[config.mk]
export PLATFORM = asap7
export DESIGN_NAME = alu_exec_unit
export DESIGN_NICKNAME = d
export VERILOG_FILES = /design/src/rtl/alu_exec_unit.sv
export SDC_FILE = /design/constraint.sdc
export NUM_CORES = 1
export LEC_CHECK = 0
export ABC_AREA = 0
export BUFFER_PORTS_ARGS = -buffer_cell BUFx2_ASAP7_75t_R
export CAP_MARGIN = 20
export CELL_PAD_IN_SITES_DETAIL_PLACEMENT = 0
export CELL_PAD_IN_SITES_GLOBAL_PLACEMENT = 1
export CORE_ASPECT_RATIO = 0.6
export CORE_MARGIN = 1
export CORE_UTILIZATION = 45
export CORNER = BC
export DETAILED_ROUTE_END_ITERATION = 8
export PLACE_DENSITY_LB_ADDON = 0.3
export SLEW_MARGIN = 20
export SYNTH_ARGS = -nofsm -noshare
export SYNTH_HDL_FRONTEND = slang
export SYNTH_SLANG_ARGS = --single-unit
[constraint.sdc]
# times in ps, capacitances in fF
create_clock -name clk -period 720 [get_ports clk]
set_input_delay 72 -clock clk [delete_from_list [all_inputs] [get_ports clk]]
set_output_delay 72 -clock clk [all_outputs]
set_load 0.5 [all_outputs]
[src/rtl/alu_exec_unit.sv]
`default_nettype none
// ============================================================================
// Module   : alu_exec_unit
// Purpose  : Execute-stage ALU. Single-cycle ops (logic, add/sub, compares,
//            pass) produce a registered result one cycle after accept.
//            Shifts run serially, up to SHIFT_STEP bit positions per cycle,
//            under a two-state FSM (IDLE / SHIFT).
// Ports    :
//   clk        in   1    single clock, rising edge
//   rst_n      in   1    asynchronous active-low reset
//   flush      in   1    synchronous abort of in-flight shift / pending result
//   in_valid   in   1    operation and operands valid
//   in_ready   out  1    unit accepts this cycle
//   operation  in   4    op code
//   src_a      in   DW   operand A / shift source
//   src_b      in   DW   operand B / shift amount (low log2(DW) bits)
//   out_valid  out  1    result / zero valid
//   out_ready  in   1    consumer takes result
//   result     out  DW   registered result
//   zero       out  1    registered (result == 0)
//   busy       out  1    high while in SHIFT
// Revision : 1.0 - initial release
// ============================================================================
module alu_exec_unit #(
  parameter int DATA_WIDTH = 32,
  parameter int SHIFT_STEP = 1
) (
  input  logic                  clk,
  input  logic                  rst_n,
  input  logic                  flush,
  input  logic                  in_valid,
  output logic                  in_ready,
  input  logic [3:0]            operation,
  input  logic [DATA_WIDTH-1:0] src_a,
  input  logic [DATA_WIDTH-1:0] src_b,
  output logic                  out_valid,
  input  logic                  out_ready,
  output logic [DATA_WIDTH-1:0] result,
  output logic                  zero,
  output logic                  busy
);

  localparam int AW = (DATA_WIDTH > 1) ? $clog2(DATA_WIDTH) : 1;

  // Remaining shift amount never exceeds DATA_WIDTH-1, so the per-cycle
  // step can be capped there and always fits in AW bits.
  localparam int STEP_CAP = (SHIFT_STEP > DATA_WIDTH - 1) ? DATA_WIDTH - 1 : SHIFT_STEP;
  localparam logic [AW-1:0] c_step_cap = AW'(STEP_CAP);

  localparam logic [3:0] c_op_and  = 4'b0000;
  localparam logic [3:0] c_op_or   = 4'b0001;
  localparam logic [3:0] c_op_add  = 4'b0010;
  localparam logic [3:0] c_op_xor  = 4'b0011;
  localparam logic [3:0] c_op_passb = 4'b0100;
  localparam logic [3:0] c_op_sub  = 4'b0110;
  localparam logic [3:0] c_op_eq   = 4'b0111;
  localparam logic [3:0] c_op_ne   = 4'b1000;
  localparam logic [3:0] c_op_lt   = 4'b1001;
  localparam logic [3:0] c_op_ge   = 4'b1010;
  localparam logic [3:0] c_op_ltu  = 4'b1011;
  localparam logic [3:0] c_op_geu  = 4'b1100;
  localparam logic [3:0] c_op_sll  = 4'b1101;
  localparam logic [3:0] c_op_sra  = 4'b1110;
  localparam logic [3:0] c_op_srl  = 4'b1111;

  // Low two op bits identify the shift kind once captured.
  localparam logic [1:0] c_sh_sll = 2'b01;
  localparam logic [1:0] c_sh_sra = 2'b10;
  localparam logic [1:0] c_sh_srl = 2'b11;

  typedef enum logic [0:0] {
    ST_IDLE  = 1'b0,
    ST_SHIFT = 1'b1
  } state_t;

  // --------------------------------------------------------------------------
  // State
  // --------------------------------------------------------------------------
  state_t                state_q, state_d;
  logic                  out_valid_q, out_valid_d;
  logic [DATA_WIDTH-1:0] result_q, result_d;
  logic                  zero_q, zero_d;
  logic [DATA_WIDTH-1:0] sh_val_q, sh_val_d;
  logic [AW-1:0]         sh_amt_q, sh_amt_d;
  logic [1:0]            sh_op_q, sh_op_d;

  // --------------------------------------------------------------------------
  // Single-cycle datapath. Operands are masked when in_valid is low so that
  // undriven inputs never reach the result path.
  // --------------------------------------------------------------------------
  logic [DATA_WIDTH-1:0] op_a;
  logic [DATA_WIDTH-1:0] op_b;
  logic [AW-1:0]         b_amt;
  logic                  is_shift;
  logic                  cond;
  logic [DATA_WIDTH-1:0] alu_res;

  assign op_a     = in_valid ? src_a : '0;
  assign op_b     = in_valid ? src_b : '0;
  assign b_amt    = op_b[AW-1:0];
  assign is_shift = (operation == c_op_sll) || (operation == c_op_sra) ||
                    (operation == c_op_srl);

  always_comb begin
    cond    = 1'b0;
    alu_res = '0;
    case (operation)
      c_op_and:   alu_res = op_a & op_b;
      c_op_or:    alu_res = op_a | op_b;
      c_op_add:   alu_res = op_a + op_b;
      c_op_xor:   alu_res = op_a ^ op_b;
      c_op_passb: alu_res = op_b;
      c_op_sub:   alu_res = op_a - op_b;
      c_op_eq:    cond = (op_a == op_b);
      c_op_ne:    cond = (op_a != op_b);
      c_op_lt:    cond = ($signed(op_a) <  $signed(op_b));
      c_op_ge:    cond = ($signed(op_a) >= $signed(op_b));
      c_op_ltu:   cond = (op_a <  op_b);
      c_op_geu:   cond = (op_a >= op_b);
      // A shift by zero completes in one cycle and simply returns src_a.
      c_op_sll, c_op_sra, c_op_srl: alu_res = op_a;
      default:    alu_res = '0;
    endcase
    case (operation)
      c_op_eq, c_op_ne, c_op_lt, c_op_ge, c_op_ltu, c_op_geu:
        alu_res = {{(DATA_WIDTH-1){1'b0}}, cond};
      default: ;
    endcase
  end

  // --------------------------------------------------------------------------
  // Serial shifter: one step of min(SHIFT_STEP, remaining) positions.
  // --------------------------------------------------------------------------
  logic [AW-1:0]         step;
  logic [DATA_WIDTH-1:0] shifted;

  always_comb begin
    step = (sh_amt_q > c_step_cap) ? c_step_cap : sh_amt_q;
  end

  always_comb begin
    shifted = sh_val_q;
    case (sh_op_q)
      c_sh_sll: shifted = sh_val_q << step;
      c_sh_sra: shifted = $unsigned($signed(sh_val_q) >>> step);
      c_sh_srl: shifted = sh_val_q >> step;
      default:  shifted = sh_val_q;
    endcase
  end

  // --------------------------------------------------------------------------
  // Handshake. in_ready is forced low while reset is asserted even though
  // the registers already sit at their IDLE reset values.
  // --------------------------------------------------------------------------
  assign in_ready = rst_n && (state_q == ST_IDLE) && !flush &&
                    (!out_valid_q || out_ready);

  // --------------------------------------------------------------------------
  // Next-state / datapath control
  // --------------------------------------------------------------------------
  always_comb begin
    state_d     = state_q;
    out_valid_d = out_valid_q;
    result_d    = result_q;
    zero_d      = zero_q;
    sh_val_d    = sh_val_q;
    sh_amt_d    = sh_amt_q;
    sh_op_d     = sh_op_q;

    if (flush) begin
      // Abort: drop the shift and any pending result, keep result/zero.
      state_d     = ST_IDLE;
      out_valid_d = 1'b0;
    end else begin
      case (state_q)
        ST_IDLE: begin
          if (out_valid_q && out_ready) begin
            out_valid_d = 1'b0;
          end
          if (in_valid && in_ready) begin
            if (is_shift && (b_amt != '0)) begin
              sh_val_d    = op_a;
              sh_amt_d    = b_amt;
              sh_op_d     = operation[1:0];
              state_d     = ST_SHIFT;
              out_valid_d = 1'b0;
            end else begin
              result_d    = alu_res;
              zero_d      = (alu_res == '0);
              out_valid_d = 1'b1;
            end
          end
        end

        ST_SHIFT: begin
          sh_val_d = shifted;
          sh_amt_d = sh_amt_q - step;
          if (sh_amt_q == step) begin
            result_d    = shifted;
            zero_d      = (shifted == '0);
            out_valid_d = 1'b1;
            state_d     = ST_IDLE;
          end
        end

        default: begin
          state_d     = ST_IDLE;
          out_valid_d = 1'b0;
        end
      endcase
    end
  end

  // --------------------------------------------------------------------------
  // Registers
  // --------------------------------------------------------------------------
  always_ff @(posedge clk or negedge rst_n) begin
    if (!rst_n) begin
      state_q     <= ST_IDLE;
      out_valid_q <= 1'b0;
      result_q    <= '0;
      zero_q      <= 1'b1;
      sh_val_q    <= '0;
      sh_amt_q    <= '0;
      sh_op_q     <= 2'b00;
    end else begin
      state_q     <= state_d;
      out_valid_q <= out_valid_d;
      result_q    <= result_d;
      zero_q      <= zero_d;
      sh_val_q    <= sh_val_d;
      sh_amt_q    <= sh_amt_d;
      sh_op_q     <= sh_op_d;
    end
  end

  assign out_valid = out_valid_q;
  assign result    = result_q;
  assign zero      = zero_q;
  assign busy      = (state_q == ST_SHIFT);

endmodule
`default_nettype wire

==> results of run 1 <==
final cells by class:
cell class,count,area (um^2)
clock buffers,11,2.04
clock inverters,5,0.423
fillers,2145,202
inverters,129,5.69
multi-input cells,1225,134
flip-flops and latches,74,28.1
well taps,141,4.11
tie cells,74,3.24
repair buffers,115,8.56
metrics by stage:
stage          setup slack, ps  hold WS, ps  total power [uW]
2_1_floorplan              357         36.8               707
3_3_place_gp               213         38.4               804
3_5_place_dp               210         38.4               807
4_1_cts                    255         38.7               949
5_1_grt                    242         39.9               985
6_report                   250         38.4               959
logic make-up after synthesis:
kind of cell | count (synthesis)
buffers and inverters | 263
adders and majority gates | 12
other | 1
DFF | 74
AOI/OAI and AO/OA | 673
xor gates and xnor gates | 85
and+or+nand+nor | 455
state kept, by name, indices dropped and copies added (netlist names):
| signal | cells |
|---|---|
| sh_op_q | 2 |
| result | 32 |
| sh_amt_q | 5 |
| out_valid | 1 |
| zero | 1 |
| sh_val_q | 32 |
| busy | 1 |
cells in the mapped netlist (2+ instances only):
| cell | instances |
|---|---|
| AO21x1 | 205 |
| INVx1 | 126 |
| AND2x2 | 111 |
| BUFx2 | 107 |
| OA21x2 | 102 |
| AND3x1 | 95 |
| AO22x1 | 85 |
| OA211x2 | 75 |
| DFFASRHQNx1 | 74 |
| NOR2x1 | 69 |
| NAND2x1 | 67 |
| XOR2x2 | 45 |
| AO32x1 | 40 |
| AO221x1 | 39 |
| XNOR2x2 | 38 |
| AOI21x1 | 31 |
| AND4x1 | 25 |
| OR2x2 | 25 |
| OR3x1 | 24 |
| OAI21x1 | 23 |
| BUFx3 | 17 |
| OR4x1 | 16 |
| AOI211x1 | 15 |
| AOI22x1 | 13 |
| MAJx2 | 12 |
| AND5x1 | 9 |
| OAI22x1 | 8 |
| AO31x2 | 7 |
| AO211x2 | 6 |
| AO21x2 | 6 |
| BUFx6f | 6 |
| NOR3x1 | 6 |
| OA222x2 | 5 |
| BUFx4f | 4 |
| AO222x2 | 3 |
| AOI221x1 | 3 |
| INVx2 | 3 |
| OA31x2 | 3 |
| AND2x4 | 2 |
| AO22x2 | 2 |
| OA22x2 | 2 |
| OR5x1 | 2 |
| XNOR2x1 | 2 |
worst min path at each step:
stage                                from                     to  cells past startpoint
floorplan           result[5]$_DFFE_PN0P_  result[5]$_DFFE_PN0P_                      1
global placement    result[8]$_DFFE_PN0P_  result[8]$_DFFE_PN0P_                      1
detailed placement  result[8]$_DFFE_PN0P_  result[8]$_DFFE_PN0P_                      1
CTS                 result[8]$_DFFE_PN0P_  result[8]$_DFFE_PN0P_                      1
global route        result[8]$_DFFE_PN0P_  result[8]$_DFFE_PN0P_                      1
finish              result[8]$_DFFE_PN0P_  result[8]$_DFFE_PN0P_                      1
where the power goes:
group	internal, uW	total (uW)	switching (uW)
Combinational	266	551	285
Sequential	212	266	53.6
Clock	79.1	143	63.7
Total	557	959	402
per-layer routing:
layer,vias up,wire length [um],part of all wire
M7,-,0,0
M6,0,0,0
M5,2,91,0.016
M4,117,1010,0.17
M3,1637,2380,0.41
M2,9096,2310,0.40
M1,5814,-,-
==> impl_metrics.toml, run 1 <==
[run_status]
status = "completed"

[worst_setup_path]
critPathBufInv = 2
r2r_cells = 8
worstReg2RegStart = "busy$_DFF_PN0_"
r2r-end = "result[1]$_DFFE_PN0P_"
r2r_setup_slack_ps = 338
crit_fanout = 54
cpMostUsedCell = "OA21x2"
arrival_ps = 496
worst_ep_required_time_ps = 747
cp-end-kind = "register"
critPathLaunchType = "primary input"
crit_start = "operation[0]"
slowest_stage = "INVx1"
worstPathCellList = "BUFx2 -> OA211x2 -> OA21x2 -> OA21x2 -> NOR2x1 -> AND2x2 -> INVx1 -> OR3x1 -> OAI21x1"
cpLargestDelayFamily = "compound AO/OA/AOI/OAI gates"
critPathKind = "in -> reg"
worst-path-stages = 9
cp_slowest_stage_delay_ps = 85
crit_end = "result[1]$_DFFE_PN0P_"

[logic_synthesis]
netlist.area_leader.share = 0.157
syn-instance-count = 1563
syn_area_um2 = 179
synth_largest_area_cell = "DFFASRHQNx1"
synth.avg_cell_area_um2 = 0.114
synth_flop_cell = "DFFASRHQNx1"
synth_cell_types = 48
async_flop_share = 1.00
ys_warn_count = 1
synth_comb_area_leader = "compound AO/OA/AOI/OAI gates"
ys_seq_elements = 74
synth-seq-area-share = 0.157
ys_top_cells_by_area = "DFFASRHQNx1 16%, AO21x1 10%, AO22x1 6.2%"
synthSimpleGateAreaFrac = 0.233
synth_compound_area_frac = 0.433
synth_adder_area_share = 0.00881
synth_xor_area_frac = 0.0764

[sta]
min_period_over_period = 0.652
fin_setup_tns_ps = 0
setup_violations = 0
worst_pin_slew_ps = 261
worst_slew_margin_rel = 0.186
skew_ps = 3.36
fmax_mhz = 2130
rsz0062_at_grt = "false"
finalHoldViolations = 0
final_max_slew_viol_count = 0
finalCriticalPeriod_ps = 470

[drt]
via_per_inst = 9.39
drtPass1Iterations = 5
ant_nets = 0
vias = 16666
drt_iter0_drc = 628
wirelength_um = 5800
drc = 0
post_drt_wl_per_cell_um = 3.27

[global_routing]
top_usage_layer = "M2"
grt_max_degree = 79
use_m2 = 0.382
track_usage = 0.140
grt_pass1_vias = 13448
grtUsagem3 = 0.234
grt_pass1_wl_um = 8270
grt_overflow = 0
gr-usage-m4 = 0.0572

[place]
place.gp.congestion = 0.639
portBuffers = 108
postPlaceCellArea_um2 = 184
dp.cells = 1758
dp_hpwl_um = 4460

[layout]
design_area_um2 = 186
final_cells = 1774
antenna_cells = 0
final_cell_mix = "205 x AO21x1, 126 x INVx1, 111 x AND2x2"
finalCoreUtilization = 0.480
layout_commonest_cell = "AO21x1"
area_growth_pct = 4.31
final_nets = 1701
drive_gt1_frac = 0.356

[clock_network]
cts-resized-gates = 0
htreeDepth = 3
cts_buffers = 9
clkTransAtPathRegs_ps = 13
cts_tree = "built"
ctsHoldBuffers = 0
insertion_delay_ps = 44
cts.path.max_buffers = 2
clock_sinks = 74
root_buffer = "BUFx8"
postCtsSetupRepairBufs = 0

[pwr]
vdd_ir_drop_max_mv = 1.82
p_leak_uw = 0.112
power_density_nw_per_um2 = 5140

[die]
rows = 56
die_area_um2 = 484
io_pins = 109
die_h_um = 17.4
die_x_um = 27.7
core_area_um2 = 389
initial_core_util = 0.460

[min_path]
min_path_type = "reg -> reg"

[flow_run]
maxCapViolCount = 0
Power figures use the tool's default switching activity.
==> run 2: changes to the inputs <==
--- a/config.mk
+++ b/config.mk
@@ -12,7 +12,7 @@
 export CELL_PAD_IN_SITES_GLOBAL_PLACEMENT = 1
 export CORE_ASPECT_RATIO = 0.6
 export CORE_MARGIN = 1
-export CORE_UTILIZATION = 45
+export CORE_UTILIZATION = 44
 export CORNER = BC
 export DETAILED_ROUTE_END_ITERATION = 8
 export PLACE_DENSITY_LB_ADDON = 0.3
==> constraint.sdc (replaced) <==
# times in ps, capacitances in fF
create_clock -name clk -period 400 [get_ports clk]
set_input_delay 40 -clock clk [delete_from_list [all_inputs] [get_ports clk]]
set_output_delay 40 -clock clk [all_outputs]
set_load 0.5 [all_outputs]
==> impl_metrics.toml, run 2 (synthesis gave the netlist of run 1 again) <==
[worst_setup_path]
crit_start = "in_valid"
worst_ep_required_time_ps = 429
crit_end = "zero$_DFFE_PN1P_"
worstReg2RegStart = "sh_amt_q[3]$_DFFE_PN0P_"
cp-end-kind = "register"
r2r-end = "zero$_DFFE_PN1P_"
critPathKind = "in -> reg"
r2r_cells = 11
arrival_ps = 374
critPathLaunchType = "primary input"
crit_fanout = 54
r2r_setup_slack_ps = 67

[die]
core_area_um2 = 400
die_area_um2 = 493
initial_core_util = 0.447
die_h_um = 17.6
die_x_um = 28.0
rows = 57
io_pins = 109

[global_routing]
grt_overflow = 0
grt_pass1_wl_um = 8640
grt_max_degree = 75
grt_pass1_vias = 13952
track_usage = 0.143

[clock_network]
root_buffer = "BUFx8"
clkTransAtPathRegs_ps = 13
htreeDepth = 3
cts.path.max_buffers = 2
clock_sinks = 74
cts_tree = "built"
cts-resized-gates = 0
cts_buffers = 9
ctsHoldBuffers = 0
insertion_delay_ps = 43
postCtsSetupRepairBufs = 0

[layout]
fill_cells = 2218
final_nets = 1738
area_growth_pct = 6.41
final_cells = 1813
design_area_um2 = 190
layout_commonest_cell = "AO21x1"
antenna_cells = 0
drive_gt1_frac = 0.370
final_cell_mix = "205 x AO21x1, 126 x INVx1, 111 x AND2x2"

[place]
dp.cells = 1797
place.gp.congestion = 0.661
postPlaceCellArea_um2 = 188
dp_hpwl_um = 4730
portBuffers = 108

[drt]
drtPass1Iterations = 4
ant_nets = 0
drt_iter0_drc = 669
via_per_inst = 9.44
vias = 17111
wirelength_um = 6040
post_drt_wl_per_cell_um = 3.33
drc = 0

[pwr]
power_density_nw_per_um2 = 9050
vdd_ir_drop_max_mv = 3.58
p_leak_uw = 0.115
power_uw = 1720

[sta]
rsz0062_at_grt = "false"
setup_violations = 0
worst_pin_slew_ps = 192
fmax_mhz = 2900
worst_slew_margin_rel = 0.400
finalHoldViolations = 0
min_period_over_period = 0.862
final_max_slew_viol_count = 0
finalCriticalPeriod_ps = 345
skew_ps = 3.21
fin_setup_tns_ps = 0

[run_status]
status = "completed"

[min_path]
min_path_type = "in -> async"

[flow_run]
maxCapViolCount = 0
## run 2: cell count changes in the layout (fill, tap and decap cells not counted), sizes merged
cell  change
INV       +1
BUF      +36
## run 2: layout make-up
cell class              instances  area [um^2]  share of cell area
well taps                     143         4.17              0.0219
inverters                     129         5.69              0.0299
repair buffers                152         12.4              0.0654
tie cells                      74         3.24              0.0170
flip-flops and latches         74         28.1               0.147
multi-input cells            1225          134               0.706
clock inverters                 6        0.481             0.00253
clock buffers                  10         1.81             0.00950
## run 2: where the power goes
| group | leakage [uW] | internal, uW | switching (uW) |
|---|---|---|---|
| combinational | 0.105 | 484 | 514 |
| clock | 0.00194 | 127 | 117 |
| sequential | 0.00852 | 382 | 97.9 |
| total | 0.115 | 992 | 729 |
## run 2: worst min path at each step
stage          cells past startpoint                       to                    from
2_1_floorplan                      0         zero$_DFFE_PN1P_                   rst_n
3_3_place_gp                       1   result[22]$_DFFE_PN0P_  result[22]$_DFFE_PN0P_
3_5_place_dp                       1   result[22]$_DFFE_PN0P_  result[22]$_DFFE_PN0P_
4_1_cts                            3  sh_amt_q[4]$_DFFE_PN0P_                   flush
5_1_grt                            2  sh_amt_q[0]$_DFFE_PN0P_                   rst_n
6_report                           2  sh_amt_q[2]$_DFFE_PN0P_                   rst_n
## run 2: metrics by stage
step                utilization  worst slack, ps  hold slack [ps]
floorplan                     -             68.8             14.2
CTS                       0.476             74.0             17.4
global placement          0.470             37.1             38.2
global route              0.476             58.4             13.3
detailed placement        0.470             33.4             38.4
finish                    0.476             55.1             12.7
## run 2: critical path, cell delays in order
cell and delay [ps]:
BUFx3 19, BUFx6f 30, NAND2x1 45, AND3x1 33
AND3x1 20, AO221x1 25, XNOR2x2 26, AO32x1 24
AOI21x1 15, AND5x1 33, AO31x2 16
## run 2: layer usage
| metal | global-route usage | vias to the layer above | routed length (um) |
|---|---|---|---|
| M7 | 0 | - | 0 |
| M1 | - | 5888 | - |
| M2 | 0.378 | 9404 | 2400 |
| M4 | 0.0642 | 85 | 1090 |
| M3 | 0.244 | 1734 | 2470 |
| M5 | 0.0142 | 0 | 85 |
| M6 | 0 | 0 | 0 |
